**config.mk**
```make
export PLATFORM = asap7
export DESIGN_NAME = bayer_stream_tx
export DESIGN_NICKNAME = d
export VERILOG_FILES = /design/src/rtl/isp_stream_pkg.sv /design/src/rtl/gap_counter.sv /design/src/rtl/bayer_stream_tx.sv
export SDC_FILE = /design/constraint.sdc
export NUM_CORES = 1
export LEC_CHECK = 0
export BUFFER_PORTS_ARGS = -buffer_cell BUFx2_ASAP7_75t_R
export CAP_MARGIN = 20
export CORE_UTILIZATION = 45
export CORNER = WC
export CTS_CLUSTER_SIZE = 30
export DETAILED_ROUTE_END_ITERATION = 8
export HOLD_SLACK_MARGIN = 3.0
export PLACE_DENSITY_LB_ADDON = 0.12
export SYNTH_ARGS = -nofsm -noshare
export SYNTH_HDL_FRONTEND = slang
export SYNTH_SLANG_ARGS = --single-unit
export TNS_END_PERCENT = 5
```
**constraint.sdc**
```tcl
# times in ps, capacitances in fF
create_clock -name clk -period 725 [get_ports clk]
set_input_delay 36.25 -clock clk [delete_from_list [all_inputs] [get_ports clk]]
set_output_delay 36.25 -clock clk [all_outputs]
set_load 5 [all_outputs]
```
**src/rtl/isp_stream_pkg.sv**
```systemverilog
// Shared definitions for the raw Bayer streaming front end: the streamer state
// encoding and the default frame geometry.
package isp_stream_pkg;

  typedef enum logic [2:0] {
    ST_IDLE   = 3'd0,
    ST_NEWF   = 3'd1,
    ST_LEAD   = 3'd2,
    ST_ACTIVE = 3'd3,
    ST_HBL    = 3'd4,
    ST_FLUSH  = 3'd5,
    ST_FBL    = 3'd6
  } stream_state_e;

  localparam int DEF_WIDTH    = 320;
  localparam int DEF_HEIGHT   = 240;
  localparam int DEF_LEAD_GAP = 32;
  localparam int DEF_HBLANK   = 16;

  // Counter width for a terminal count of n, never narrower than one bit.
  function automatic int cnt_width(input int n);
    return (n > 1) ? $clog2(n) : 1;
  endfunction

endpackage

```
**src/rtl/gap_counter.sv**
```systemverilog
// Loadable down-counter that stops at zero; tc flags the final cycle of a
// timed interval loaded with (duration - 1).
module gap_counter #(
  parameter int W = 4
) (
  input  logic         clk,
  input  logic         reset,
  input  logic         load,
  input  logic [W-1:0] load_val,
  output logic         tc
);

  logic [W-1:0] cnt_q, cnt_d;

  // Next count: load wins, otherwise count down and hold at zero.
  always_comb begin
    if (load) begin
      cnt_d = load_val;
    end else if (cnt_q != {W{1'b0}}) begin
      cnt_d = cnt_q - 1'b1;
    end else begin
      cnt_d = cnt_q;
    end
  end

  // Count register.
  always_ff @(posedge clk or negedge reset) begin
    if (!reset) begin
      cnt_q <= {W{1'b0}};
    end else begin
      cnt_q <= cnt_d;
    end
  end

  assign tc = (cnt_q == {W{1'b0}});

endmodule

```
**src/rtl/bayer_stream_tx.sv**
```systemverilog
// Streams one raw Bayer frame per start request into the processing pipeline,
// inserting lead-in and row blanking, then zero flush rows until it drains.
module bayer_stream_tx
  import isp_stream_pkg::*;
#(
  parameter int WIDTH    = DEF_WIDTH,
  parameter int HEIGHT   = DEF_HEIGHT,
  parameter int LEAD_GAP = DEF_LEAD_GAP,
  parameter int HBLANK   = DEF_HBLANK
) (
  input  logic       clk,
  input  logic       reset,
  input  logic       start,
  input  logic       sValid,
  input  logic [7:0] sData,
  output logic       sReady,
  output logic       newFrame,
  output logic       oValid,
  output logic [7:0] oData,
  input  logic       flushDone,
  output logic       busy,
  output logic       frameDone
);

  localparam int CW = cnt_width(WIDTH);
  localparam int RW = cnt_width(HEIGHT);
  localparam int GW = cnt_width((LEAD_GAP > HBLANK) ? LEAD_GAP : HBLANK);

  localparam logic [CW-1:0] COL_LAST  = CW'(WIDTH - 1);
  localparam logic [RW-1:0] ROW_LAST  = RW'(HEIGHT - 1);
  localparam logic [GW-1:0] LEAD_LOAD = GW'(LEAD_GAP - 2);
  localparam logic [GW-1:0] HBL_LOAD  = GW'(HBLANK - 1);

  stream_state_e state_q, state_d;
  logic [CW-1:0] col_q, col_d;
  logic [RW-1:0] row_q, row_d;
  logic          last_row_q, last_row_d;
  logic          done_seen_q, done_seen_d;
  logic          flush_go_q, flush_go_d;
  logic          new_frame_q, new_frame_d;
  logic          ovalid_q, ovalid_d;
  logic [7:0]    odata_q, odata_d;
  logic          busy_q, busy_d;
  logic          frame_done_q, frame_done_d;
  logic          gap_load;
  logic [GW-1:0] gap_val;
  logic          gap_tc;
  logic          accept;
  logic          done_window;

  assign sReady      = (state_q == ST_ACTIVE);
  assign accept      = sValid & sReady;
  assign done_window = ((state_q == ST_HBL) && last_row_q) ||
                       (state_q == ST_FLUSH) || (state_q == ST_FBL);

  gap_counter #(.W(GW)) u_gap (
    .clk      (clk),
    .reset    (reset),
    .load     (gap_load),
    .load_val (gap_val),
    .tc       (gap_tc)
  );

  // Next-state, counter and output decode.
  always_comb begin
    state_d      = state_q;
    col_d        = col_q;
    row_d        = row_q;
    last_row_d   = last_row_q;
    flush_go_d   = flush_go_q;
    new_frame_d  = 1'b0;
    ovalid_d     = 1'b0;
    odata_d      = 8'd0;
    frame_done_d = 1'b0;
    gap_load     = 1'b0;
    gap_val      = {GW{1'b0}};
    if (done_window && flushDone) begin
      done_seen_d = 1'b1;
    end else begin
      done_seen_d = done_seen_q;
    end

    case (state_q)
      ST_IDLE: begin
        if (start) state_d = ST_NEWF;
        else       state_d = ST_IDLE;
      end
      ST_NEWF: begin
        new_frame_d = 1'b1;
        done_seen_d = 1'b0;
        col_d       = {CW{1'b0}};
        row_d       = {RW{1'b0}};
        last_row_d  = 1'b0;
        flush_go_d  = 1'b0;
        gap_load    = 1'b1;
        gap_val     = LEAD_LOAD;
        state_d     = ST_LEAD;
      end
      ST_LEAD: begin
        if (gap_tc) state_d = ST_ACTIVE;
        else        state_d = ST_LEAD;
      end
      ST_ACTIVE: begin
        if (accept) begin
          ovalid_d = 1'b1;
          odata_d  = sData;
          if (col_q == COL_LAST) begin
            col_d    = {CW{1'b0}};
            gap_load = 1'b1;
            gap_val  = HBL_LOAD;
            state_d  = ST_HBL;
            if (row_q == ROW_LAST) begin
              row_d      = {RW{1'b0}};
              last_row_d = 1'b1;
            end else begin
              row_d = row_q + 1'b1;
            end
          end else begin
            col_d = col_q + 1'b1;
          end
        end else begin
          ovalid_d = 1'b0;
        end
      end
      ST_HBL: begin
        if (gap_tc) begin
          state_d    = last_row_q ? ST_FLUSH : ST_ACTIVE;
          flush_go_d = 1'b0;
        end else begin
          state_d = ST_HBL;
        end
      end
      // First FLUSH cycle is idle; col then counts the WIDTH zero pixels.
      ST_FLUSH: begin
        if (!flush_go_q) begin
          flush_go_d = 1'b1;
        end else begin
          ovalid_d = 1'b1;
          if (col_q == COL_LAST) begin
            col_d      = {CW{1'b0}};
            flush_go_d = 1'b0;
            if (done_seen_d) begin
              state_d      = ST_IDLE;
              frame_done_d = 1'b1;
            end else begin
              state_d  = ST_FBL;
              gap_load = 1'b1;
              gap_val  = HBL_LOAD;
            end
          end else begin
            col_d = col_q + 1'b1;
          end
        end
      end
      ST_FBL: begin
        if (gap_tc) state_d = ST_FLUSH;
        else        state_d = ST_FBL;
      end
      default: begin
        state_d = ST_IDLE;
      end
    endcase

    busy_d = (state_d != ST_IDLE);
  end

  // State, counters and registered outputs.
  always_ff @(posedge clk or negedge reset) begin
    if (!reset) begin
      state_q      <= ST_IDLE;
      col_q        <= {CW{1'b0}};
      row_q        <= {RW{1'b0}};
      last_row_q   <= 1'b0;
      done_seen_q  <= 1'b0;
      flush_go_q   <= 1'b0;
      new_frame_q  <= 1'b0;
      ovalid_q     <= 1'b0;
      odata_q      <= 8'd0;
      busy_q       <= 1'b0;
      frame_done_q <= 1'b0;
    end else begin
      state_q      <= state_d;
      col_q        <= col_d;
      row_q        <= row_d;
      last_row_q   <= last_row_d;
      done_seen_q  <= done_seen_d;
      flush_go_q   <= flush_go_d;
      new_frame_q  <= new_frame_d;
      ovalid_q     <= ovalid_d;
      odata_q      <= odata_d;
      busy_q       <= busy_d;
      frame_done_q <= frame_done_d;
    end
  end

  assign newFrame  = new_frame_q;
  assign oValid    = ovalid_q;
  assign oData     = odata_q;
  assign busy      = busy_q;
  assign frameDone = frame_done_q;

endmodule

```
======== Yosys cells after proc, flatten, opt, wreduce, memory -nomap -nowiden ========
Index checks and enable logic that the tools add are counted.
cells by class
  bitwise gates (word level) .............. 1
  mux-type cells .......................... 53
  add/sub/neg operators ................... 3
  reduce and logical (&&, ||, !) cells .... 16
  eq/ne operators ......................... 13
operators by type and width
  operator                                                                 count
  8-bit 2-to-1 mux                                                         5
  9-bit 2-to-1 mux                                                         3
  9-bit case mux with 3 select lines                                       1
  1-bit 2-to-1 mux                                                         22
  3-bit 2-to-1 mux                                                         7
  3-bit case mux with 7 select lines                                       1
  4-bit 2-to-1 mux                                                         5
  8-bit case mux with 2 select lines                                       1
  5-bit case mux with 3 select lines                                       1
  5-bit 2-to-1 mux                                                         2
  9-bit by 1-bit adder with 9-bit output, second input constant            1
  3-bit equality test, second input constant                               3
  9-bit equality test, second input constant                               1
  3-bit nonzero test                                                       3
  8-bit by 1-bit adder with 8-bit output, second input constant            1
  8-bit equality test, second input constant                               1
  3-bit by 2-bit equality test with 1-bit output, second input constant    2
  2-bit by 1-bit inequality test with 1-bit output, second input constant  3
  1-bit case mux with 3 select lines                                       2
  3-bit AND reduction                                                      2
  5-bit zero test                                                          1
  5-bit nonzero test                                                       1
  5-bit by 1-bit subtractor with 5-bit output, second input constant       1
  2-bit inequality test, second input constant                             2
  10 further kinds                                                         14
storage, ports and cells
  logic and storage cells ................. 98
  flip-flop bits (word level) ............. 40

======== Logic depth before layout (Yosys ltp) ========
Gate-level depths: netlist of the first run.
  depth after elaboration ................. 11
  mapped depth ............................ 7

======== By module ========
From an unflattened synthesis of the first run, not the netlist that was laid out.
second synthesis, totals
  cells, all modules ...................... 221
  area total of the unflattened synthesis .. 32.193 µm²
by module, submodules not included
  module           times used  area an instance (µm²)  cells an instance
  bayer_stream_tx  1           27.746                  194
  gap_counter      1           4.447                   27

======== Least setup slack after synthesis of the first run ========
No wires, ideal clock.
  kind .................................... reg2reg
  from .................................... reg col_q[0]
  to ...................................... reg row_q[3]
  stages on the path, launching flop included .. 7
  setup slack ............................. 210.8 ps
  arrival time ............................ 477.1 ps
  cells stage by stage .................... DFFASRHQNx1 OR4x1 OR5x1 OA21x2 BUFx3 OR5x1 OAI21x1
on the way
  longest elaborated chain between the ends .. 3
RTL lines
  item                                                               line                    text
  from (decl)                                                        bayer_stream_tx.sv:35   logic [CW-1:0] col_q, col_d;
  from (signal assigned)                                             bayer_stream_tx.sv:171  col_q <= {CW{1'b0}};
  from (signal assigned)                                             bayer_stream_tx.sv:183  col_q <= col_d;
  9-bit equality test                                                bayer_stream_tx.sv:107  if (col_q == COL_LAST) begin
  2-bit by 1-bit inequality test with 1-bit output (no source line)  --
  3-bit AND reduction (no source line)                               --
  to (signal assigned)                                               bayer_stream_tx.sv:172  row_q <= {RW{1'b0}};
  to (signal assigned)                                               bayer_stream_tx.sv:184  row_q <= row_d;
  to (decl)                                                          bayer_stream_tx.sv:36   logic [RW-1:0] row_q, row_d;
Every way passes these cells.
A chain may end at the register's enable or synchronous reset.

======== Final worst setup path of the first run ========
Ends and elaborated chain as after synthesis.

==> results of run 1 <==
-- flip-flops by register name (all words and copies together), names as in the netlist --
signal and cells:
oValid 1, col_q 9, oData 8, flush_go_q 1, done_seen_q 1, frameDone 1
busy 1, row_q 8, last_row_q 1, newFrame 1, state_q 3, u_gap.cnt_q 5
-- cell type report --
cell class | count | area [sq um] | area share
timing repair buffer | 46 | 3.353 | 0.08775
inverter | 34 | 1.487 | 0.03892
tie | 40 | 1.750 | 0.04578
sequential | 40 | 15.16 | 0.3968
clock inverter | 2 | 0.1604 | 0.004197
tap | 60 | 1.750 | 0.04578
multi-input combinational | 136 | 13.98 | 0.3659
clock buffer | 6 | 0.5686 | 0.01488
-- power by group --
part | switching (uW) | internal (uW)
Clock | 17.3 | 11.2
Sequential | 12.2 | 54.7
Combinational | 38.4 | 33.2
Total | 67.9 | 99.1
-- worst reg2reg max path, stage by stage (launching register included) --
cell         delay (ps)
DFFASRHQNx1         128
OR4x1                94
OR5x1               106
OA21x2               77
OR5x1                86
OAI21x1              15
-- kinds of logic (layout without fill, tap and decap cells) --
group                     after synthesis  in the layout
other                                   1             40
DFF                                    40             40
buffers and inverters                  44             88
AOI/OAI and AO/OA                      46             46
and+or+nand+nor                        87             87
xor gates and xnor gates                3              3
-- metrics by stage --
step	hold WS [ps]	area [sq um]
after floorplan	8.002	33.13
after global placement	59.03	36.10
after detailed placement	58.92	36.10
after CTS	23.20	38.21
after global routing	19.64	38.21
final	25.73	38.21
-- cells in the mapped netlist, types with 2 or more instances --
cell and n:
DFFASRHQNx1 40, INVx1 34, AO21x1 17, AND2x2 15, AND3x1 14, OR3x1 13
BUFx2 9, NAND2x1 9, NOR2x1 8, OR2x2 8, OR4x1 7, AOI21x1 6
OA21x2 6, OAI21x1 5, AND4x1 4, AOI211x1 4, OR5x1 4, AND5x1 3
AO32x1 2, OA211x2 2, XNOR2x2 2
-- final timing paths --
path | cells after the start | end | slack (ps)
worst max register to register | 5 | row_q[3] | 193
worst max-delay path | 5 | row_q[3] | 193
min in group clk | 4 | oData[0] | 26
worst min register to register | 1 | row_q[7] | 91
worst min-delay path | 4 | col_q[8] | 26
max in group asynchronous | 4 | busy | 633
-- layer usage --
| layer | vias to the layer above | share of wire | wire, um |
|---|---|---|---|
| M7 | - | 0 | 0 |
| M6 | 0 | 0 | 0 |
| M5 | 0 | 0.018 | 10 |
| M4 | 11 | 0.065 | 37 |
| M3 | 100 | 0.49 | 281 |
| M2 | 1266 | 0.42 | 241 |
| M1 | 874 | - | - |
==> metrics, run 1 <==
Fillers between 300 and 400; Die Y 10.36 um; initial DRC count 33; minimum clock period about 530 ps; main combinational cell family by area after synthesis simple AND/OR/NAND/NOR gates; Mapped Cells 221; critical path's top delay family simple AND/OR/NAND/NOR gates; GR Util M4 0.01711; leakage approximately 0.36 uW; grt total ovfl 0; Clock transition at path regs 59 ps; CTS Buf Count 5; grt M3 use 0.1316; max-cap violation count 0; TritonCTS clock tree built; setup TNS 0 ps; Compound-Gate Fraction of Synth Area 0.1712; DP Worst Slack 204.8 ps; IO Port Bufs 25; grt M2 use 0.1596; CTS Sinks 40; largest cells by area after synthesis DFFASRHQNx1 48%, AO21x1 4.7%, INVx1 4.7%; adder-cell area share of the yosys netlist 0; Critical Path AT 586 ps; commonest non-fill, non-tap cells in the layout 51 x BUFx2, 40 x DFFASRHQNx1, 40 x TIEHIx1; CP cell instances OR4x1 > OR5x1 > OA21x2 > OR5x1 > OAI21x1; Ant. Diodes 0; nets@finish about 320; Max Slew Vio Count 0; via/cell ratio 6.184; Cell Pwr Density 4379 nW/um^2; Final Routed Wirelength ~570 um; clock insertion delay at the later pin of the skew report 80 ps; wire length per cell 1.566 um; critical path launch point type register; Pwr Total 167.4 uW; Finished Layout Cells 364; XOR/XNOR share of the synthesized area 0.01531; Initial Util 0.4664; cell count after placement 337; Setup Fix Bufs, Post-CTS 0; status completed; first-pass GRT wire length 939 um; gr busiest metal M2; ys flop type DFFASRHQNx1; Synth Cell Area 31.42 sq um; worst flop-to-flop path startpoint col_q[0]; Worst VDD drop about 1.4 mV; largest net degree at the start of global routing 26; Post-DRT Antenna Nets 0; Site Rows 30; Slew @ Worst Pin 164.6 ps; fmax 1879 MHz; ys async rst share 1.000; Hold/Removal Path Class input port to asynchronous set/reset pin; vias 2251; share of cells above drive strength 1 0.2993; Synth Register Bits 40; post_cts resized 0; clk_skew 8.041 ps; vias in the first global route 2061; setup slack after layout 192.8 ps; CTS HTree Levels 2; GP Congestion 0.5024; crit-path most repeated cell OR5x1; CP peak stage delay between 100 and 150 ps; full die area 107.2 sq um; TritonRoute pass-1 iters 4; required time of the worst setup path 779 ps; post-synth cell types 30; element type at the critical path end register; unrepaired setup endpoints after global routing false; Avg Synthesized Cell Area 0.1422 sq um; CTS Hold Bufs 19; CORE AREA about 67 sq um; Syn. warnings 1; Yosys top cell area share 0.4826; CP max stage cell DFFASRHQNx1; CTS Buffer Depth 2; chip width 10.36 um; gr usage total 0.06639; crit path max fanout 12; endpoints failing setup 0; Slew headroom 0.4857; Root Buffer Master BUFx2; Worst Setup SP col_q[0]; Tcrit/Tclk final 0.7341; Area Growth Syn to Fin 21.62%; # DRC 0; Seq/Total Area, Yosys 0.4826; CP Buf/Inv Count 0; post-synth top area cell DFFASRHQNx1; DP HPWL between 400 and 500 um; Fin. Hold Viols 0; io pins 26; final core occ 0.5673; post-synthesis simple-gate area fraction 0.2585; crit path kind register to register; commonest non-fill, non-tap cell in the layout BUFx2
(Power assumes the default switching activity.)
==> run 2, diff against run 1 <==
==> constraint.sdc (replaced) <==
# times in ps, capacitances in fF
create_clock -name clk -period 494 [get_ports clk]
set_input_delay 24.7 -clock clk [delete_from_list [all_inputs] [get_ports clk]]
set_output_delay 24.7 -clock clk [all_outputs]
set_load 5 [all_outputs]
==> metrics, run 2 (synthesis gave the netlist of run 1 again) <==
required time of the worst setup path 550 ps; # DRC 0; status completed; Worst VDD drop 2.046 mV; nets@finish ~330; chip width between 10 and 15 um; most flop-heavy register col_q; share of cells above drive strength 1 0.3195; wire length per cell approximately 1.5 um; first-pass GRT wire length 962 um; leakage 0.3719 uW; element type at the critical path end register; CORE AREA 67.36 sq um; register area 15.16 sq um; Hold/Removal Path Class input port to asynchronous set/reset pin; commonest non-fill, non-tap cell in the layout BUFx2; Post-DRT Antenna Nets 0; Area Growth Syn to Fin 23.71%; Multi-input gate area 13.98 sq um; max-cap violation count 0; minimum clock period 456.0 ps; vias in the first global route between 2000 and 2500; CTS Buf Count 5; Die Y between 10 and 15 um; max FFs per register 9; full die area ~110 sq um; setup TNS 0 ps; Slew @ Worst Pin 168.9 ps; final core occ 0.5771; M4 wire length approximately 44 um; Initial Util 0.4664; critical path launch point type register; Final Routed Wirelength 573 um; top sig layer M5; Reg2Reg Depth 6; CTS HTree Levels 2; Root Buffer Master BUFx2; Slew headroom 0.4723; Ant. Diodes 0; vias between 2000 and 2500; post-route cell area 38.87 sq um; initial DRC count 49; DP HPWL 421.9 um; via/cell ratio 6.209; Cell Pwr Density between 6000 and 7000 nW/um^2; GP Congestion between 0.5 and 0.6; grt total ovfl 0; commonest non-fill, non-tap cells in the layout 60 x BUFx2, 40 x DFFASRHQNx1, 40 x TIEHIx1; gr usage total 0.06829; CTS Sinks 40; TritonRoute pass-1 iters 2; unrepaired setup endpoints after global routing false; IO Port Bufs 25; endpoints failing setup 0; clk_skew 8.840 ps; Max Slew Vio Count 0; CTS Buffer Depth 2; crit path max fanout 4; fmax 2193 MHz; crit path kind register to register; TritonCTS clock tree built; Hold Slack 6.490 ps; clock insertion delay at the later pin of the skew report 81 ps; io pins 26; WL M3 276 um; Critical Path AT between 500 and 600 ps; Setup Fix Bufs, Post-CTS 0; largest net degree at the start of global routing 26; Area after DPL 36.76 sq um; Fin. Hold Viols 0; Clock transition at path regs 56 ps; Tcrit/Tclk final 0.9231; Site Rows 30; M2 wire length 240 um; Fillers 372
==> run 2: cell count changes in the layout (fill, tap and decap cells not counted), sizes merged <==
cell  change
BUF       +9
==> run 2: area by class of cell <==
class | instances | share of cell area
multi-input combinational | 136 | 0.3597
sequential | 40 | 0.3901
tap | 60 | 0.04501
tie | 40 | 0.04501
clock inverter | 2 | 0.004126
clock buffer | 6 | 0.01463
inverter | 34 | 0.03826
timing repair buffer | 55 | 0.1032
==> run 2: final timing paths <==
path | from | endpoint | slack [ps]
hold reg to reg | row_q[7] | row_q[7] | 88
hold / removal | reset | col_q[2] | 6
max in group asynchronous | reset | u_gap.cnt_q[1] | 361
setup / recovery | col_q[2] | row_q[1] | 38
setup reg to reg | col_q[2] | row_q[1] | 38
min in group clk | sData[7] | oData[7] | 13
==> run 2: worst max-delay path: stages, from the launching register on <==
cell and delay [ps]:
DFFASRHQNx1 116, OR4x1 69, OR5x1 82, BUFx2 44, OAI21x1 31, AND5x1 65, AO21x1 26
==> run 2: through the flow <==
| step | total power (uW) | std cells | setup WS [ps] |
|---|---|---|---|
| after global routing | 258.2 | 373 | 25.19 |
| after CTS | 250.0 | 373 | 37.49 |
| final | 248.6 | 373 | 38.00 |
| after detailed placement | 206.9 | 346 | 44.55 |
| after global placement | 206.3 | 346 | 48.39 |
| after floorplan | 189.4 | 260 | -3.868 |
==> run 2: metal layers <==
layer	up-vias	GRT usage
M7	-	0
M6	0	0
M5	0	0.01625
M4	11	0.02083
M3	114	0.1330
M2	1299	0.1637
M1	892	-
==> run 2: repair_timing <==
item | in CTS | in global routing
endpoints found under the hold margin | 40 | 0
hold buffers | 19 | 0
resized for setup | 0 | 0
==> run 2: report_power, final <==
| part | internal, uW | switching, uW |
|---|---|---|
| Combinational | 51.3 | 59.6 |
| Clock | 16.4 | 25.4 |
| Sequential | 80.3 | 15.2 |
==> run 3, diff against run 2 <==
--- a/config.mk
+++ b/config.mk
@@ -7,6 +7,7 @@
 export LEC_CHECK = 0
 export BUFFER_PORTS_ARGS = -buffer_cell BUFx2_ASAP7_75t_R
 export CAP_MARGIN = 20
+export CORE_MARGIN = 1
 export CORE_UTILIZATION = 45
 export CORNER = WC
 export CTS_CLUSTER_SIZE = 30
==> constraint.sdc (replaced) <==
# times in ps, capacitances in fF
create_clock -name clk -period 494 [get_ports clk]
set_input_delay 74.1 -clock clk [delete_from_list [all_inputs] [get_ports clk]]
set_output_delay 74.1 -clock clk [all_outputs]
set_load 5 [all_outputs]
==> metrics, run 3 (synthesis gave the netlist of run 1 again) <==
Ant. Diodes 0; chip width 10.36 um; unrepaired setup endpoints after global routing false; status completed; Hold Crit Depth 2; CP peak stage delay 137 ps; Tcrit/Tclk final 0.9481; DP Worst Slack 43.73 ps; switching pwr approximately 100 uW; flop2flop setup slack 36 ps; GP Congestion 0.5252; required time of the worst setup path 420 ps; post_cts resized 0; first-pass GRT wire length ~930 um; Hold Slack roughly 10 ps; crit path max fanout 8; sequential share of power 0.398; Slew @ Worst Pin roughly 180 ps; CP Buf/Inv Count 2; CP cell instances INVx1 > AND3x1 > BUFx2; clock insertion delay at the later pin of the skew report 81 ps; leakage around 0.35 uW; nets@finish roughly 310; Worst VDD drop 1.510 mV; commonest non-fill, non-tap cells in the layout 40 x DFFASRHQNx1, 40 x TIEHIx1, 40 x BUFx2; Fin. Hold Viols 0; Critical Path AT 394 ps; Final Routed Wirelength 548 um; max FFs per register 9; critical path launch point type register; post-route cell area between 30 and 40 sq um; Int Power 140.5 uW; Comb pwr share 0.454; CORE AREA between 60 and 70 sq um; CP max stage cell DFFASRHQNx1; initial DRC count 45; max-cap violation count 0; element type at the critical path end primary output; clock network power share 0.148; Pwr Total 239.8 uW; largest net degree at the start of global routing 28; vias in the first global route 1994; critical path's top delay family flip-flops; IO Port Bufs 25; TritonCTS clock tree built; Area Growth Syn to Fin 18.89%; TritonRoute pass-1 iters 3; CTS Buf Count 5; CTS HTree Levels 2; vias between 2000 and 2500; Hold/Removal Path Class input port to register; HP Start sData[3]; Die Y 10.36 um; setup slack after layout 25.63 ps; Post-DRT Antenna Nets 0; CTS Hold Bufs 0; endpoints failing setup 0; Root Buffer Master BUFx2; via/cell ratio between 6 and 7; Cell Pwr Density 6419 nW/um^2; clk_skew 8.369 ps; DP HPWL 426.3 um; Reg2Reg Depth 5; Setup Fix Bufs, Post-CTS 0; most flop-heavy register col_q; gr usage total 0.06607; Min-Delay Endpoint oData[3]; # DRC 0; Reg-to-Reg End row_q[5]; fmax 2135 MHz; wire length per cell 1.548 um; minimum clock period 468.4 ps; worst flop-to-flop path startpoint col_q[2]; Initial Util 0.4664; Switching Share 0.4127; io pins 26; grt total ovfl 0; share of cells above drive strength 1 0.2755; Slew headroom 0.4264; CTS Buffer Depth 2; crit path kind register to primary output; Finished Layout Cells approximately 350; CTS Sinks 40; full die area 107.2 sq um; Area after DPL 36.77 sq um; cell count after placement roughly 350; Max Slew Vio Count 0; Site Rows 30; Clock transition at path regs 60 ps
run 3: cell types whose count changed in the layout (fill, tap and decap cells not counted):
| cell | change |
|---|---|
| BUFx2 | -20 |
| INVx3 | +2 |
| BUFx10 | -1 |
| BUFx3 | +1 |
| INVx4 | -1 |
run 3: worst max path at each step:
stage / slack, ps / cells past startpoint / end / from
final: 26 / 3 / sReady / state_q[0]
after detailed placement: 44 / 5 / row_q[5] / col_q[2]
after global routing: 7 / 3 / sReady / state_q[0]
after floorplan: -4 / 6 / row_q[5] / col_q[0]
after CTS: 21 / 3 / sReady / state_q[0]
after global placement: 48 / 6 / row_q[1] / col_q[2]
run 3: power by group through the flow:
| stage | combinational [uW] | sequential (uW) | clock, uW |
|---|---|---|---|
| floorplan | 93.7 | 95.7 | 0 |
| global placement | 109 | 97.4 | 0 |
| detailed placement | 109 | 97.3 | 0 |
| CTS | 110 | 95.6 | 36.3 |
| global route | 115 | 97.0 | 38.5 |
| finish | 109 | 95.4 | 35.4 |
run 3: per-stage QoR:
stage,utilization,setup TNS [ps]
floorplan,-,-3.868
finish,0.5545,0
detailed placement,0.5459,0
global placement,0.5459,0
global route,0.5545,0
CTS,0.5545,0
run 3: metal layers:
metal  routed length (um)  track usage  vias to the layer above
M1                      -            -                      854
M2                    240       0.1611                     1195
M3                    260       0.1276                       98
M4                     35      0.01711                       11
M5                     12      0.01741                        0
M6                      0            0                        0
M7                      0            0                        -
run 3: layout make-up:
class	instances	area, sq um
Sequential cell	40	15.16
Tie cell	40	1.750
Clock buffer	5	0.3645
Clock inverter	3	0.2187
Fill cell	379	30.01
Inverter	34	1.487
Timing Repair Buffer	36	2.639
Tap cell	60	1.750
Multi-Input combinational cell	136	13.98
